<file path="src/rtl/ex_muldiv.sv">
// ex_muldiv: EX-stage multiply/divide unit with architectural HI/LO.
// Runs unsigned MULTU (shift-add) and DIVU (restoring division) over WIDTH
// cycles. MULTU and DIVU never stall their own issue. Any later HI/LO-class
// instruction stalls the front of the pipe until the unit returns to IDLE.
module ex_muldiv #(
    parameter int WIDTH = 32,
    parameter int CNT_W = 5
) (
    input  logic             clk,
    input  logic             rst,
    input  logic             op_valid,
    input  logic             flush,
    input  logic [5:0]       funct,
    input  logic [WIDTH-1:0] rs_val,
    input  logic [WIDTH-1:0] rt_val,
    output logic             stall,
    output logic             busy,
    output logic [WIDTH-1:0] mf_data,
    output logic             mf_valid,
    output logic [WIDTH-1:0] hi,
    output logic [WIDTH-1:0] lo
);

    localparam logic [5:0] F_MFHI  = 6'h10;
    localparam logic [5:0] F_MTHI  = 6'h11;
    localparam logic [5:0] F_MFLO  = 6'h12;
    localparam logic [5:0] F_MTLO  = 6'h13;
    localparam logic [5:0] F_MULTU = 6'h19;
    localparam logic [5:0] F_DIVU  = 6'h1B;

    typedef enum logic [1:0] {
        IDLE,
        MUL,
        DIV
    } state_t;

    state_t           state;
    state_t           state_nxt;
    logic [CNT_W-1:0] cnt;
    // opd: multiplicand (MUL) or divisor (DIV)
    // acc: running high product half (MUL) or partial remainder (DIV)
    // shr: multiplier shifting out / low product shifting in (MUL),
    //      dividend shifting out / quotient shifting in (DIV)
    logic [WIDTH-1:0] opd;
    logic [WIDTH-1:0] acc;
    logic [WIDTH-1:0] shr;

    logic is_multu;
    logic is_divu;
    logic is_mfhi;
    logic is_mflo;
    logic is_mthi;
    logic is_mtlo;
    logic cls;
    logic accept;
    logic last;

    logic [WIDTH:0]   mul_sum;
    logic [WIDTH-1:0] mul_acc;
    logic [WIDTH-1:0] mul_shr;
    logic [WIDTH:0]   div_trial;
    logic [WIDTH:0]   div_diff;
    logic             div_ge;
    logic [WIDTH-1:0] div_acc;
    logic [WIDTH-1:0] div_shr;

    // Decode funct and form the class / acceptance qualifiers
    always_comb begin
        is_multu = (funct == F_MULTU);
        is_divu  = (funct == F_DIVU);
        is_mfhi  = (funct == F_MFHI);
        is_mflo  = (funct == F_MFLO);
        is_mthi  = (funct == F_MTHI);
        is_mtlo  = (funct == F_MTLO);
        cls      = op_valid && !flush &&
                   (is_multu || is_divu || is_mfhi || is_mflo || is_mthi || is_mtlo);
        last     = (cnt == CNT_W'(WIDTH - 1));
    end

    // One iteration step of each algorithm, evaluated from the current partials
    always_comb begin
        mul_sum   = {1'b0, acc} + (shr[0] ? {1'b0, opd} : '0);
        mul_acc   = mul_sum[WIDTH:1];
        mul_shr   = {mul_sum[0], shr[WIDTH-1:1]};
        div_trial = {acc, shr[WIDTH-1]};
        div_diff  = div_trial - {1'b0, opd};
        div_ge    = (div_trial >= {1'b0, opd});
        // With a zero divisor every step subtracts nothing, so the dividend
        // shifts wholesale into the remainder and the quotient fills with ones.
        div_acc   = div_ge ? div_diff[WIDTH-1:0] : div_trial[WIDTH-1:0];
        div_shr   = {shr[WIDTH-2:0], div_ge};
    end

    // State register
    always_ff @(posedge clk) begin
        if (rst) begin
            state <= IDLE;
        end else begin
            state <= state_nxt;
        end
    end

    // Next state and handshake outputs
    always_comb begin
        state_nxt = state;
        busy      = (state != IDLE);
        stall     = cls && busy;
        accept    = cls && !stall;
        mf_valid  = accept && (is_mfhi || is_mflo);
        mf_data   = '0;
        if (mf_valid) begin
            mf_data = is_mfhi ? hi : lo;
        end
        case (state)
            IDLE: begin
                if (accept && is_multu) begin
                    state_nxt = MUL;
                end else if (accept && is_divu) begin
                    state_nxt = DIV;
                end
            end
            MUL, DIV: begin
                if (last) begin
                    state_nxt = IDLE;
                end
            end
            default: state_nxt = IDLE;
        endcase
    end

    // Datapath: operand latch, iteration, result commit and MTHI/MTLO writes
    always_ff @(posedge clk) begin
        if (rst) begin
            cnt <= '0;
            opd <= '0;
            acc <= '0;
            shr <= '0;
            hi  <= '0;
            lo  <= '0;
        end else begin
            case (state)
                IDLE: begin
                    if (accept) begin
                        if (is_multu) begin
                            opd <= rs_val;
                            shr <= rt_val;
                            acc <= '0;
                            cnt <= '0;
                        end
                        if (is_divu) begin
                            opd <= rt_val;
                            shr <= rs_val;
                            acc <= '0;
                            cnt <= '0;
                        end
                        if (is_mthi) begin
                            hi <= rs_val;
                        end
                        if (is_mtlo) begin
                            lo <= rs_val;
                        end
                    end
                end
                MUL: begin
                    acc <= mul_acc;
                    shr <= mul_shr;
                    cnt <= cnt + CNT_W'(1);
                    if (last) begin
                        hi  <= mul_acc;
                        lo  <= mul_shr;
                        cnt <= '0;
                    end
                end
                DIV: begin
                    acc <= div_acc;
                    shr <= div_shr;
                    cnt <= cnt + CNT_W'(1);
                    if (last) begin
                        hi  <= div_acc;
                        lo  <= div_shr;
                        cnt <= '0;
                    end
                end
                default: begin
                    cnt <= '0;
                end
            endcase
        end
    end

endmodule

</file>
<file path="config.mk">
export PLATFORM = ihp-sg13g2
export DESIGN_NAME = ex_muldiv
export DESIGN_NICKNAME = d
export VERILOG_FILES = /design/src/rtl/ex_muldiv.sv
export SDC_FILE = /design/constraint.sdc
export NUM_CORES = 1
export LEC_CHECK = 0
export BUFFER_PORTS_ARGS = -buffer_cell sg13g2_buf_4
export CAP_MARGIN = 30
export CORE_AREA = 18 18 261 264
export CTS_CLUSTER_SIZE = 5
export DETAILED_ROUTE_END_ITERATION = 6
export DIE_AREA = 0 0 279 282
export SKIP_LAST_GASP = 1
export SYNTH_ARGS = -nofsm -noshare
export SYNTH_HDL_FRONTEND = slang
export SYNTH_SLANG_ARGS = --single-unit
</file>
<file path="constraint.sdc">
create_clock -name clk -period 3.4 [get_ports clk]
set_input_delay 0.34 -clock clk [delete_from_list [all_inputs] [get_ports clk]]
set_output_delay 0.34 -clock clk [all_outputs]
set_load 0.02 [all_outputs]
</file>
==> key figures, run 1 <==
Run status
  • Run status: finished with violations
  • Violations in the final reports: max-fanout violations

Layout
  • # diodes: 0
  • Synth-to-layout area growth: 15.1%
  • Share of the core filled with cells in the final layout: 51.5%
  • Number of standard cells in the final layout excluding fillers: 2,327
  • Area of the multi-input gates: 0.0147 sq mm
  • NumNets Final: 2,396
  • Area of all sequential standard cells: 0.00818 sq mm
  • Fill cells: 3,510
  • Share of post-route cells with drive strength above 1: 11.0%

GRT
  • Metal4 track utilization from global routing: 0.421%
  • Total congestion overflow after global routing: 0
  • Maximum number of pins on one net before global-route repair: 17
  • Metal3 demand-to-capacity share in global routing: 19.6%
  • Antenna violations before repair: 0
  • Vias in the first global route: 14,900
  • Layer with the highest usage: Metal2
  • Global-route total usage across every layer: 11.1%
  • Global Route Metal2 Usage: 24.9%
  • Wire length of the first global-routing pass: 103,000 um

Logic synthesis
  • Syn avg cell area: 13.5 sq um
  • Synth area leaders: dfrbpq_1 31%, o21ai_1 6.8%, a21oi_1 6.0%
  • Cell area after synthesis: 0.0262 sq mm
  • Fraction of synthesized cell area taken by the top area cell type: 31.2%
  • Count of state elements after synthesis: 167
  • Cells after Synth: 1,948
  • Most used standard cells in the synthesized netlist: 206 x nand2_1, 196 x o21ai_1, 174 x a21oi_1, 167 x dfrbpq_1, 166 x nor2_1
  • Most common cell in the synthesized netlist: nand2_1
  • Warnings, synthesis: 1
  • Proportion of synthesized chip area in sequential cells: 31.2%
  • Dominant cell type by area after synthesis: dfrbpq_1
  • Post-synth cell types: 44
  • Main synth FF type: dfrbpq_1

Clocking
  • Maximum number of buffers from clock root to sink: 3
  • Clock H-tree levels: 5
  • Number of sinks on the clock net: 167
  • Clock Pin Slew Worst Setup and Hold Paths: 0.03 ns
  • Clock root buffer: buf_8
  • TritonCTS Buffers: 49
  • Clock latency on the worst-skew pair: 0.40 ns
  • TritonCTS clock tree: built

Setup path
  • Highest fanout seen on the critical path: 8
  • Worst path arrival time: 3.27 ns
  • Startpoint class of the critical path: flop
  • Type of destination of the critical path: flop
  • Worst Setup Path Type: flop to flop
  • Data required time of the worst path: 3.61 ns

Job
  • Max Cap Violations: 0

Detailed routing
  • Sum of Metal4 wire segment lengths after detailed routing: 3170 um
  • Wire length on Metal2: 31,800 um
  • Total routed wirelength: 67,700 um
  • Antenna Nets Post-Route: 0
  • DRC violation count after routing: 0
  • Iter 0 DRT Violations: 1,074
  • Routed len/inst: 29.1 um
  • Wire length on Metal3: 32,600 um
  • Routed vias: 14,800
  • Number of vias per cell after detailed routing: 6.36
  • DRT Pass-1 Iters: 5

Placed design
  • Pre-CTS setup slack: 0.317 ns
  • Placed cells: 2,268
  • Routability-driven placement congestion ratio: 0.563
  • DPL Wire Length: 55,800 um
  • Buffers added on ports: 172

Die
  • Placement row count: 64
  • Vert. Die Dim: 282 um
  • Initial core utilization: 44.7%
  • Die Footprint: 0.0787 sq mm
  • Number of top-level pins: 173
  • Core box area: 0.0586 sq mm
  • Number of tapcells: 0
  • Chip Width: 279 um

Power and ir drop
  • Pwr per Cell Area: 169 mW/mm^2
  • Leakage component of the power: 1.92 uW
  • Max rail drop VDD: 5.12 mV

Timing
  • Min cycle time layout: 3.06 ns
  • Max-slew headroom at the worst pin: 77.6%
  • Final-report max-slew violation count: 0
  • Post-Route Setup TNS: 0 ns
  • Number of endpoints with negative hold slack in the final report: 0
  • Setup repair after global routing missed its margin: no
  • Post-Route Hold Slack: 0.232 ns
  • Worst clock skew: 0.0350 ns
  • Final number of setup-violating endpoints: 0
  • Actual slew at the worst max-slew pin: 0.561 ns
  • Final period utilization: 89.9%
  • Smallest setup slack after layout: 0.344 ns
  • Max Clock Freq: 0.327 GHz
  • Number of max-fanout violations in the final report: 1

Worst hold path
  • Worst min path class: input pin to flop
## timing repair
action	in CTS	in global routing
setup buffers	0	3
hold buffers	0	0
endpoints found under the setup margin	0	7
gates resized for setup	0	0
## sequential cells by signal (all words and copies together) (netlist names)
register	cells
acc	32
opd	32
lo	32
hi	32
cnt	5
shr	32
state	2
## final cells by class
cell class	count	share of cell area [%]
timing repair buffer	394	13.7
multi-input combinational	1461	48.6
inverter	82	1.51
clock inverter	7	0.126
sequential	167	27.1
tie	167	4.02
clock buffer	49	4.98
## power by group
group | internal (uW) | switching, uW
clock | 1400 | 683
sequential | 2680 | 10.1
combinational | 142 | 183
## final timing paths
path                                start     end  slack (ns)  cells after the start
worst min register to register     cnt[4]  cnt[4]        0.33                      2
worst min-delay path            rs_val[0]   lo[0]        0.23                      4
worst max-delay path               acc[6]  hi[23]        0.34                     17
worst max register to register     acc[6]  hi[23]        0.34                     17
## routing by layer
layer	up-vias	part of all wire, %
Metal1	7408	-
Metal2	6879	47
Metal3	501	48
Metal4	12	4.7
Metal5	-	0.038
## kinds of logic (layout without fill, tap and decap cells)
logic type,after synthesis,after routing,synth area share (%)
flops,167,167,31.2
other cells,1,167,0.0277
simple gates,752,752,24.7
buf+inv,319,532,12.8
xor+xnor,109,109,6.04
mux,66,66,4.57
compound gates,534,534,20.6
## worst max-delay path: stages (launching register included)
cell      delay (ns)
dfrbpq_1        0.27
nor2b_2         0.19
a21oi_1         0.06
o21ai_1         0.18
nand3_1         0.13
a221oi_1        0.21
o21ai_1         0.20
o21ai_1         0.24
nand2_1         0.12
a221oi_1        0.16
buf_1           0.15
a21oi_2         0.17
buf_1           0.18
buf_1           0.11
nor3_1          0.13
xnor2_1         0.12
a22oi_1         0.11
a221oi_1        0.17
## through the flow
stage	area [sq um]	total power (uW)
after floorplan	27400	2920
after global placement	28600	3020
after detailed placement	28600	3030
after CTS	30200	5100
after global routing	30200	5240
final	30200	5100
## placed cells by master, fill, tap and decap left out, drive strengths merged, types with 9 or more instances in the layout
master	count
nor2	167
nand3b	13
nand2	207
inv	89
and3	14
and2	36
or2	28
dfrbpq	167
nand4	9
tiehi	167
nand3	66
a21o	17
a221oi	62
buf	443
a22oi	82
a21oi	177
xnor2	76
or4	10
o21ai	196
nor3	84
nand2b	31
mux2	66
xor2	33
nor4	19
nor2b	60
No activity file was read; power rests on OpenSTA's default activity.
==> run 2, diff against run 1 <==
Settings changed: MAX_ROUTING_LAYER set to Metal4, PLACE_DENSITY set to 0.62.
==> run 2 against run 1 <==
The flow still finishes with violations (max-fanout violations). Wire length shrank 0.49%. Final area shrank 0.11%. Sequential cell count is the same. Combinational power is essentially flat. Fmax grew 0.14%. Sequential power is essentially flat. Cell count shrank 0.26%. Worst hold slack lost 0.11 ns. Register-to-register slack is essentially flat. Total power is essentially flat. Critical endpoint is now hi[1]. Largest power group unchanged.
==> key figures, run 2 (synthesized netlist as in run 1, its figures left out) <==
Detailed routing
  • Wire length on Metal2: 31,500 um
  • Total routed wirelength: 67,300 um
  • DRC violation count after routing: 0
  • DRT Pass-1 Iters: 5
  • Number of vias per cell after detailed routing: 6.24
  • Routed len/inst: 29.0 um
  • Routed vias: 14,500
  • Iter 0 DRT Violations: 879
  • Sum of Metal4 wire segment lengths after detailed routing: 2230 um
  • Wire length on Metal3: 33,600 um
  • Antenna Nets Post-Route: 0

Clocking
  • Number of sinks on the clock net: 167
  • Maximum number of buffers from clock root to sink: 3
  • TritonCTS clock tree: built
  • Clock root buffer: buf_8
  • Clock Pin Slew Worst Setup and Hold Paths: 0.03 ns
  • Clock H-tree levels: 5
  • TritonCTS Buffers: 49
  • Clock latency on the worst-skew pair: 0.38 ns
  • Number of hold buffers added after CTS: 0

Run status
  • Run status: finished with violations
  • Violations in the final reports: max-fanout violations

Placed design
  • Routability-driven placement congestion ratio: 0.721
  • Buffers added on ports: 172
  • DPL Wire Length: 56,400 um

Power and ir drop
  • Total chip power: 5100 uW
  • Leakage component of the power: 1.92 uW
  • Pwr per Cell Area: 169 mW/mm^2
  • Max rail drop VDD: 4.14 mV

GRT
  • Maximum number of pins on one net before global-route repair: 17
  • Vias in the first global route: 14,900
  • Total congestion overflow after global routing: 0
  • Antenna violations before repair: 0
  • Wire length of the first global-routing pass: 102,000 um
  • Global-route total usage across every layer: 15.3%

Setup path
  • Slowest-stage cell, CP: a221oi_1
  • Highest fanout seen on the critical path: 8
  • Worst Setup Path Type: flop to flop
  • Startpoint class of the critical path: flop
  • Delay of the slowest critical-path stage: 0.41 ns
  • Worst path arrival time: 3.28 ns
  • Data required time of the worst path: 3.63 ns
  • Critical path cell sequence: nor2b_2 > a21o_1 > a221oi_1 > nor3_1 > nor2_2 > a221oi_1 > o21ai_1 > a221oi_1 > a221oi_1 > buf_2 > nor3_2 > buf_4 > buf_1 > nor3_1 > xor2_1 > a22oi_1 > a221oi_1
  • Largest delay share family, worst path: compound AO/OA/AOI/OAI gates
  • Count of buffer and inverter cells on the critical path: 3
  • Dominant cell type by count on the critical path: a221oi_1
  • Type of destination of the critical path: flop

Layout
  • # diodes: 0
  • Highest-count cells in the layout ignoring fill and taps: 206 x nand2_1, 206 x buf_1, 196 x o21ai_1
  • Area of the multi-input gates: 0.0147 sq mm
  • Area of all sequential standard cells: 0.00818 sq mm
  • Synth-to-layout area growth: 15.0%
  • Share of the core filled with cells in the final layout: 51.4%
  • Fill cells: 3,544
  • NumNets Final: 2,390
  • Share of post-route cells with drive strength above 1: 11.1%

Timing
  • Max Clock Freq: 0.328 GHz
  • Post-Route Hold Slack: 0.120 ns
  • Post-Route Setup TNS: 0 ns
  • Number of endpoints with negative hold slack in the final report: 0
  • Min cycle time layout: 3.05 ns
  • Number of max-fanout violations in the final report: 1
  • Setup repair after global routing missed its margin: no
  • Final-report max-slew violation count: 0
  • Final number of setup-violating endpoints: 0
  • Max-slew headroom at the worst pin: 74.6%
  • Final period utilization: 89.8%
  • Worst clock skew: 0.00983 ns
  • Actual slew at the worst max-slew pin: 0.637 ns

Die
  • Core box area: 0.0586 sq mm
  • Chip Width: 279 um
  • Placement row count: 64
  • Number of top-level pins: 173
  • Die Footprint: 0.0787 sq mm
  • Vert. Die Dim: 282 um
  • Initial core utilization: 44.7%
  • Number of tapcells: 0

Job
  • Max Cap Violations: 0

Worst hold path
  • Worst min path class: input pin to flop
[run 2: worst register-to-register path, delay by kind of cell (launching register included)]
family,cells,stage delay [ns]
AOI/OAI and AO/OA,8,1.45
xor gates and xnor gates,1,0.08
buffers and inverters,3,0.47
DFF,1,0.23
and+or+nand+nor,5,0.70
[run 2: layout make-up]
type | instances | share of cell area (%)
Clock buffer | 49 | 4.99
Clock inverter | 7 | 0.126
Inverter | 82 | 1.51
Multi-Input combinational cell | 1461 | 48.6
Sequential cell | 167 | 27.1
Tie cell | 167 | 4.02
Timing Repair Buffer | 388 | 13.6
[run 2: stage by stage]
stage,setup WS (ns),instance area (sq um),instances
3_3_place_gp,0.326,28600,2263
2_1_floorplan,0.885,27400,2114
4_1_cts,0.225,30100,2319
3_5_place_dp,0.243,28600,2263
6_report,0.348,30200,2321
5_1_grt,0.0743,30200,2321
[run 2: path summary, 6_finish.rpt]
kind | startpoint | to | slack (ns) | cells past startpoint
max | opd[0] | hi[1] | 0.35 | 17
min | rst | acc[2] | 0.12 | 2
max reg2reg | opd[0] | hi[1] | 0.35 | 17
min reg2reg | cnt[4] | cnt[4] | 0.33 | 2
[run 2: report_power, final]
| part | switching, uW | internal [uW] | total (uW) |
|---|---|---|---|
| combinational | 182 | 141 | 323 |
| clock | 688 | 1400 | 2090 |
| sequential | 10.3 | 2680 | 2690 |
[run 2: metal layers]
layer	vias to the layer above	part of all wire (%)	global-route usage, %
Metal4	0	3.3	0.156
Metal3	360	50	20.2
Metal1	7399	-	-
Metal2	6722	47	24.2
Metal5	-	0	-
[run 2: what timing repair did]
| item | CTS | global route |
|---|---|---|
| gates resized for setup | 0 | 0 |
| endpoints found under the setup margin | 0 | 30 |
| setup buffers | 0 | 2 |
==> run 3, diff against run 2 <==
Settings changed: CORE_AREA 18 18 261 264 to 18 18 287 183, DIE_AREA 0 0 279 282 to 0 0 305 201, HOLD_SLACK_MARGIN set to 0.05, PLACE_DENSITY 0.62 to 0.81.
==> run 3 against run 2 <==
The flow still finishes with violations (max-fanout violations). Sequential share of layout area is essentially flat. Global-route usage grew 4.9 points. Die area shrank 22%. Fmax shrank 5.6%. Non-clock buffer count shrank 3. Register-to-register slack lost 0.18 ns. Clock power is essentially flat. Setup slack lost 0.18 ns. Combinational power grew 3%. Critical path depth is the same. Clock skew shrank 0.0035 ns. Count of clock-buffer cells in the layout is the same. Largest cell class unchanged. Largest power group unchanged. Highest routed layer unchanged.
==> key figures, run 3 (synthesized netlist as in run 1, its figures left out) <==
Run status
  • Run status: finished with violations
  • Violations in the final reports: max-fanout violations

Clocking
  • Clock H-tree levels: 5
  • Clock Pin Slew Worst Setup and Hold Paths: 0.03 ns
  • Maximum number of buffers from clock root to sink: 3
  • TritonCTS Buffers: 49
  • Number of instances resized during post-cts repair: 0
  • TritonCTS clock tree: built
  • Clock root buffer: buf_8
  • Clock latency on the worst-skew pair: 0.37 ns
  • Number of hold buffers added after CTS: 0
  • Number of post-CTS setup repair buffers: 0
  • Number of sinks on the clock net: 167

Setup path
  • Startpoint class of the critical path: flop
  • Highest fanout seen on the critical path: 8
  • Data required time of the worst path: 3.62 ns
  • Type of destination of the critical path: flop
  • Worst Setup Path Type: flop to flop
  • Worst path arrival time: 3.45 ns
  • Launch point of the critical path: opd[0]
  • Critical register-to-register path startpoint: opd[0]
  • Internal reg-to-reg setup slack: 0.17 ns

Layout
  • Share of post-route cells with drive strength above 1: 11.0%
  • # diodes: 0
  • NumNets Final: 2,387
  • Synth-to-layout area growth: 14.9%
  • Share of the core filled with cells in the final layout: 69.1%
  • Leading cell type in the layout, fill and taps excluded: buf_1
  • Highest-count cells in the layout ignoring fill and taps: 207 x buf_1, 206 x nand2_1, 196 x o21ai_1

Die
  • Vert. Die Dim: 201 um
  • Core box area: 0.0436 sq mm
  • Die Footprint: 0.0613 sq mm
  • Number of tapcells: 0
  • Initial core utilization: 60.1%
  • Chip Width: 305 um
  • Number of top-level pins: 173
  • Placement row count: 43

Detailed routing
  • Iter 0 DRT Violations: 1,123
  • DRT Pass-1 Iters: 5
  • Routed vias: 15,200
  • Antenna Nets Post-Route: 0
  • Total routed wirelength: 69,100 um
  • Number of vias per cell after detailed routing: 6.56
  • Routed len/inst: 29.8 um
  • DRC violation count after routing: 0

Placed design
  • Routability-driven placement congestion ratio: 0.755
  • DPL Wire Length: 56,900 um
  • Buffers added on ports: 172

Timing
  • Min cycle time layout: 3.23 ns
  • Post-Route Setup TNS: 0 ns
  • Max Clock Freq: 0.309 GHz
  • Number of endpoints with negative hold slack in the final report: 0
  • Number of max-fanout violations in the final report: 1
  • Max-slew headroom at the worst pin: 81.1%
  • Worst clock skew: 0.00634 ns
  • Actual slew at the worst max-slew pin: 0.474 ns
  • Post-Route Hold Slack: 0.150 ns
  • Final-report max-slew violation count: 0
  • Final period utilization: 95.1%
  • Final number of setup-violating endpoints: 0

Worst hold path
  • Worst min path class: input pin to flop
  • Min-Delay Startpoint: rst

GRT
  • Metal3 demand-to-capacity share in global routing: 28.2%
  • Global Route Metal2 Usage: 29.6%
  • Total congestion overflow after global routing: 0
  • Wire length of the first global-routing pass: 105,000 um
  • Layer with the highest usage: Metal2
  • Metal4 track utilization from global routing: 0.281%
  • Antenna violations before repair: 0
  • Vias in the first global route: 15,400
  • Maximum number of pins on one net before global-route repair: 17
  • Global-route total usage across every layer: 20.2%

Job
  • Max Cap Violations: 0

Power and ir drop
  • Max rail drop VDD: 6.08 mV
  • Leakage component of the power: 1.04 uW
  • Pwr per Cell Area: 169 mW/mm^2
-- run 3: cell types whose count changed in the layout (fill, tap and decap cells not counted) --
cell and delta:
buf_8 +1, buf_2 -4, buf_1 +1, buf_4 -1
-- run 3: worst paths after layout --
check                              end  cells past startpoint
worst max register to register   hi[9]                     17
worst min-delay path             hi[1]                      2
worst max-delay path             hi[9]                     17
worst min register to register  opd[5]                      2
-- run 3: per-layer routing --
metal   share of wire, %  routed length (um)  vias to the layer above
Metal1                 -                   -                     7403
Metal5                 0                   0                        -
Metal2                41               28400                     7188
Metal3                54               37600                      619
Metal4               4.5                3110                        0
-- run 3: power by group --
part           switching [uW]  total (uW)  internal [uW]
logic                     191         332            141
registers                11.0        2690           2680
clock network             675        2080           1400
total                     877        5100           4220
-- run 3: area by class of cell --
type / count / area (sq um)
Multi-Input combinational cell: 1461 / 14700
Fill cell: 2094 / 13500
Timing Repair Buffer: 385 / 4070
Clock buffer: 49 / 1500
Sequential cell: 167 / 8180
Inverter: 82 / 455
Tie cell: 167 / 1210
Clock inverter: 7 / 38.1
-- run 3: worst max-delay path: stages, from the launching register on --
cell and delay (ns):
dfrbpq_1 0.23, nor2b_2 0.15, a21o_1 0.17, a221oi_1 0.19, buf_1 0.13, or4_1 0.22, a221oi_1 0.28, o21ai_1 0.22
a221oi_1 0.17, a221oi_1 0.10, buf_1 0.14, nor3_2 0.21, buf_4 0.19, buf_1 0.16, nor3_1 0.10, xnor2_1 0.10
a22oi_1 0.15, a221oi_1 0.18
-- run 3: per-stage QoR --
stage	worst slack, ns	std cells	power, uW	area (sq um)
2_1_floorplan	0.885	2114	2920	27400
3_3_place_gp	0.385	2256	3020	28500
3_5_place_dp	0.223	2256	3020	28500
4_1_cts	0.203	2312	5070	30100
5_1_grt	-0.0446	2318	5210	30100
6_report	0.168	2318	5100	30100
